## config.mk

```make
export PLATFORM = ihp-sg13g2
export DESIGN_NAME = moore_seq_lock
export DESIGN_NICKNAME = d
export VERILOG_FILES = /design/src/rtl/moore_seq_lock.sv
export SDC_FILE = /design/constraint.sdc
export NUM_CORES = 1
export LEC_CHECK = 0
export BUFFER_PORTS_ARGS = -buffer_cell sg13g2_buf_1
export CAP_MARGIN = 20
export CORE_MARGIN = 20
export CORE_UTILIZATION = 25
export CTS_CLUSTER_DIAMETER = 150
export DETAILED_ROUTE_END_ITERATION = 6
export HOLD_SLACK_MARGIN = 0.02
export PLACE_DENSITY_LB_ADDON = 0.12
export SETUP_SLACK_MARGIN = 0.3
export SYNTH_ARGS = -nofsm -noshare
export SYNTH_HDL_FRONTEND = slang
export SYNTH_SLANG_ARGS = --single-unit
```

## constraint.sdc

```tcl
create_clock -name clk -period 1.53 [get_ports clk]
set_clock_uncertainty 0.15 [all_clocks]
set_input_delay 0.153 -clock clk [delete_from_list [all_inputs] [get_ports clk]]
set_output_delay 0.153 -clock clk [all_outputs]
set_load 0.02 [all_outputs]
```

## src/rtl/moore_seq_lock.sv

```systemverilog
`default_nettype none
// ============================================================================
// Module      : moore_seq_lock
// Description : Moore-style push-button combination lock. Edge-detected button
//               presses are matched against CODE. Wrong presses are counted
//               and trigger a timed lockout. A correct sequence raises z for a
//               fixed number of cycles.
// Revision    : 1.0 - initial release
// ============================================================================
module moore_seq_lock #(
    parameter int                        NUM_BTN     = 2,
    parameter int                        SEQ_LEN     = 4,
    parameter int                        IDXW        = 1,
    parameter logic [SEQ_LEN*IDXW-1:0]   CODE        = 4'b1100,
    parameter int                        MAX_FAIL    = 3,
    parameter int                        OPEN_CYCLES = 4,
    parameter int                        LOCK_CYCLES = 16
) (
    input  logic                            clk,
    input  logic                            reset,
    input  logic [NUM_BTN-1:0]              P,
    output logic                            z,
    output logic                            locked,
    output logic [$clog2(SEQ_LEN+1)-1:0]    progress,
    output logic [$clog2(MAX_FAIL+1)-1:0]   fail_cnt
);

    localparam int PW   = $clog2(SEQ_LEN + 1);
    localparam int FW   = $clog2(MAX_FAIL + 1);
    localparam int TMAX = (OPEN_CYCLES > LOCK_CYCLES) ? OPEN_CYCLES : LOCK_CYCLES;
    localparam int TW   = (TMAX > 1) ? $clog2(TMAX) : 1;

    localparam logic [TW-1:0] OPEN_LOAD = TW'(OPEN_CYCLES - 1);
    localparam logic [TW-1:0] LOCK_LOAD = TW'(LOCK_CYCLES - 1);
    localparam logic [PW-1:0] LAST_STEP = PW'(SEQ_LEN - 1);
    localparam logic [FW-1:0] FAIL_LAST = FW'(MAX_FAIL - 1);
    localparam logic [FW-1:0] FAIL_MAX  = FW'(MAX_FAIL);

    typedef enum logic [1:0] {
        ST_TRACK   = 2'd0,
        ST_OPEN    = 2'd1,
        ST_LOCKOUT = 2'd2
    } state_t;

    state_t               state_q,    state_d;
    logic [PW-1:0]        progress_q, progress_d;
    logic [FW-1:0]        fail_q,     fail_d;
    logic [TW-1:0]        timer_q,    timer_d;
    logic [NUM_BTN-1:0]   p_prev_q,   p_prev_d;

    logic                 w_press;
    logic                 w_valid;
    logic [IDXW-1:0]      w_btn_idx;
    logic [IDXW-1:0]      w_step_idx;
    logic [IDXW-1:0]      w_first_idx;

    // A press is the first non-zero sample after an all-zero sample.
    assign w_press     = (p_prev_q == '0) && (P != '0);
    assign w_valid     = $onehot(P);
    assign w_first_idx = CODE[IDXW-1:0];

    always_comb begin
        w_btn_idx = '0;
        for (int i = 0; i < NUM_BTN; i++) begin
            if (P[i]) w_btn_idx = IDXW'(i);
        end
        w_step_idx = '0;
        for (int k = 0; k < SEQ_LEN; k++) begin
            if (progress_q == PW'(k)) w_step_idx = CODE[k*IDXW +: IDXW];
        end
    end

    always_comb begin
        state_d    = state_q;
        progress_d = progress_q;
        fail_d     = fail_q;
        timer_d    = timer_q;
        p_prev_d   = P;
        unique case (state_q)
            ST_TRACK: begin
                if (w_press) begin
                    if (w_valid && (w_btn_idx == w_step_idx)) begin
                        if (progress_q == LAST_STEP) begin
                            state_d    = ST_OPEN;
                            progress_d = '0;
                            fail_d     = '0;
                            timer_d    = OPEN_LOAD;
                        end else begin
                            progress_d = progress_q + PW'(1);
                        end
                    end else if (fail_q == FAIL_LAST) begin
                        state_d    = ST_LOCKOUT;
                        progress_d = '0;
                        fail_d     = FAIL_MAX;
                        timer_d    = LOCK_LOAD;
                    end else begin
                        fail_d     = fail_q + FW'(1);
                        // A wrong press of the first code button restarts the code.
                        progress_d = (w_valid && (w_btn_idx == w_first_idx)) ? PW'(1) : '0;
                    end
                end
            end
            ST_OPEN: begin
                if (timer_q == '0) begin
                    state_d    = ST_TRACK;
                    progress_d = '0;
                end else begin
                    timer_d = timer_q - TW'(1);
                end
            end
            ST_LOCKOUT: begin
                if (timer_q == '0) begin
                    state_d    = ST_TRACK;
                    progress_d = '0;
                    fail_d     = '0;
                end else begin
                    timer_d = timer_q - TW'(1);
                end
            end
            default: begin
                state_d    = ST_TRACK;
                progress_d = '0;
                fail_d     = '0;
                timer_d    = '0;
            end
        endcase
    end

    // All-ones on reset so a button held through reset release is not a press.
    always_ff @(posedge clk or posedge reset) begin
        if (reset) begin
            state_q    <= ST_TRACK;
            progress_q <= '0;
            fail_q     <= '0;
            timer_q    <= '0;
            p_prev_q   <= '1;
        end else begin
            state_q    <= state_d;
            progress_q <= progress_d;
            fail_q     <= fail_d;
            timer_q    <= timer_d;
            p_prev_q   <= p_prev_d;
        end
    end

    assign z        = (state_q == ST_OPEN);
    assign locked   = (state_q == ST_LOCKOUT);
    assign progress = progress_q;
    assign fail_cnt = fail_q;

endmodule
`default_nettype wire

```

==> results.py <==
metrics = {
    "status": {
        "status": "finished clean",
    },
    "job": {
        "maxCapViolations": 0,
    },
    "floorplanning": {
        "dieArea_sq_um": 13600,
        "start_util_pct": 26.9,
        "floorplan.tapcells": 0,
        "die-height_um": 117,
        "num_io_pins": 11,
        "die_x_um": 117,
        "coreArea_sq_um": 5480,
        "row_count": 19,
    },
    "clock_network": {
        "cts-root-buf": "buf_4",
        "clock_path_buffers": 2,
        "numCtsBuffers": 3,
        "clk_latency_ns": 0.17,
        "cts_sinks": 13,
        "cts.reportedPaths.clkPinSlew_ns": 0.05,
        "cts_tree": "done",
        "cts_max_level": 1,
    },
    "yosys": {
        "synthTopCellsByArea": "dfrbpq_1 43%, o21ai_1 6.8%, a21o_1 6.0%, a21oi_1 4.9%, nand2b_1 4.3%",
        "syn_avg_cell_area_sq_um": 14.6,
        "synthCells": 101,
        "synth.distinct_cells": 26,
        "syn_area_sq_um": 1480,
        "yosysTopAreaCellShare_pct": 43.2,
        "yosysTopAreaCell": "dfrbpq_1",
        "seq_area_frac_synth_pct": 43.2,
        "yosys_register_bits": 13,
        "yosysWarnings": 1,
        "synth_nets": 105,
    },
    "grt": {
        "grt_overflow_total": 0,
        "first_global_vias": 852,
        "antenna_found_initial": 0,
        "grt_max_degree": 9,
        "grt_pass1_wl_um": 4910,
        "track_usage_pct": 3.13,
    },
    "final_layout": {
        "final_nets": 154,
        "final_core_util_pct": 34.9,
        "drive_gt1_share_pct": 18.8,
        "diodes": 0,
        "nFillCells": 384,
        "area.growth.synth_to_final_pct": 29.8,
    },
    "route": {
        "wl_um": 3230,
        "drt-vias-per-instance": 5.94,
        "vias": 885,
        "wl_metal4_um": 48,
        "drt-metal2-wl_um": 1820,
        "postRouteAntennaNets": 0,
        "routedWlPerCell_um": 21.7,
        "drt-pass1-iter-count": 4,
        "drcViolationCount": 0,
        "metal3_length_um": 1360,
        "dr.first_iter.drc_count": 52,
    },
    "sta": {
        "final_hold_viol_count": 0,
        "fmax_ghz": 0.784,
        "min_period_ns": 1.28,
        "finalMaxSlewViolations": 0,
        "setup_viol": 0,
        "worst_slew_pin_slew_ns": 0.211,
        "rsz0062_at_grt": "yes",
        "setup-tns-final_ns": 0,
        "fin_crit_sh_pct": 83.4,
        "maxSlewHeadroom_pct": 91.6,
        "drv_fanout": 0,
    },
    "worst_setup_path": {
        "end_kind": "register",
        "cp_max_fo": 4,
        "reg2reg_from": "progress[2]",
        "cp-startpoint": "progress[2]",
        "r2r_cells": 7,
        "worst_setup_path_start_kind": "register",
        "cp-endpoint": "timer_q[0]",
        "required_ns": 1.42,
        "r2r_slack_ns": 0.25,
        "regToRegEndpoint": "timer_q[0]",
        "arrival_ns": 1.16,
        "critPathKind": "register to register",
    },
    "power_and_ir_drop": {
        "vdd_drop_max_uv": 6980,
        "p_leak_nw": 226,
        "cellPowerDensity_nw_per_um2": 783,
    },
    "placement": {
        "post-dp-hpwl_um": 2230,
        "portBuffers": 10,
        "gp_congestion": 0.479,
    },
    "worst_hold_path": {
        "hold_path_class": "primary input to asynchronous set/reset pin",
    },
}
[per-stage QoR]
stage	hold slack (ns)	cells	instance area, sq um	total power, mW	setup slack [ns]
after floorplan	0.0538	101	1480	1.04	0.171
after global placement	0.125	118	1590	1.20	0.153
after detailed placement	0.135	118	1590	1.19	0.138
after CTS	0.172	136	1770	1.40	0.284
after global routing	0.200	149	1910	1.60	0.179
final	0.172	149	1910	1.50	0.254
[what timing repair did]
item | 4_1_cts | 5_1_grt
hold endpoints to repair | 2 | 0
pin swaps | 3 | 5
setup endpoints to repair | 11 | 11
setup buffers | 12 | 13
gates resized for setup | 3 | 13
hold buffers | 2 | 0
[cell usage after synthesis]
master / instances
nor3_1: 6
buf_2: 1
nand2b_1: 7
nor4_1: 1
or3_1: 2
nand4_1: 2
a21o_1: 7
nor2_1: 6
inv_1: 11
nand2_1: 6
or4_1: 1
a21oi_1: 8
o21ai_1: 11
a22oi_1: 1
and2_1: 3
nand2b_2: 1
mux2_2: 2
nor2b_1: 2
nand2_2: 1
nand3_1: 2
mux2_1: 1
buf_4: 1
or2_1: 2
nand3b_1: 2
a221oi_1: 1
dfrbpq_1: 13
[cells in the final DEF (no fill, tap or decap), drive strengths merged, types with 3 or more instances in the layout]
| cell type | instances |
|---|---|
| a21o | 7 |
| nor3 | 6 |
| nand2 | 7 |
| inv | 12 |
| buf | 47 |
| nor2 | 6 |
| nand2b | 8 |
| mux2 | 3 |
| and2 | 3 |
| o21ai | 11 |
| a21oi | 8 |
| dfrbpq | 13 |
[routing by layer]
metal   up-vias  GRT usage [%]  part of all wire (%)
Metal1      454              -                     -
Metal2      415           7.75                    56
Metal3       16           5.10                    42
Metal4        0              0                   1.5
Metal5        -              0                     0
[power breakdown]
part | internal (mW) | total [mW] | switching [mW]
Sequential | 0.616 | 0.689 | 0.0728
Combinational | 0.311 | 0.662 | 0.351
Clock | 0.0744 | 0.148 | 0.0739
[logic make-up after synthesis]
logic type             count (synthesis)  share of synthesized area, %
AOI/OAI and AO/OA                     28                          19.4
buffers and inverters                 13                          5.66
DFF                                   13                          43.2
muxes                                  3                          3.94
and+or+nand+nor                       44                          27.8
[critical path, cell delays in order, from the launching register on]
cell and delay, ns:
dfrbpq_2 0.19, nand2b_2 0.09, mux2_2 0.18, a221oi_1 0.13, buf_2 0.12, buf_1 0.09
a21oi_2 0.06, o21ai_1 0.12
[how the worst min path moves through the flow]
| stage | startpoint | to | slack [ns] | depth (start not counted) |
|---|---|---|---|---|
| after floorplan | P[0] | p_prev_q[0] | 0.05 | 1 |
| after global placement | progress[2] | progress[2] | 0.12 | 1 |
| final | reset | progress[1] | 0.17 | 2 |
| after global routing | reset | progress[0] | 0.20 | 2 |
| after CTS | P[1] | state_q[0] | 0.17 | 4 |
| after detailed placement | progress[2] | progress[2] | 0.13 | 1 |
[flip-flops by register name, indices dropped and copies added, names as in the netlist]
name / count
progress: 3
fail_cnt: 2
timer_q: 4
p_prev_q: 2
state_q: 2
[area by class of cell]
class,count,area (sq um),share of cell area [%]
multi-input combinational,75,791,41.3
sequential,13,650,33.9
timing repair buffer,46,361,18.9
inverter,11,63.5,3.32
clock buffer,3,43.5,2.27
clock inverter,1,5.44,0.284
Power figures use the tool's default switching activity.
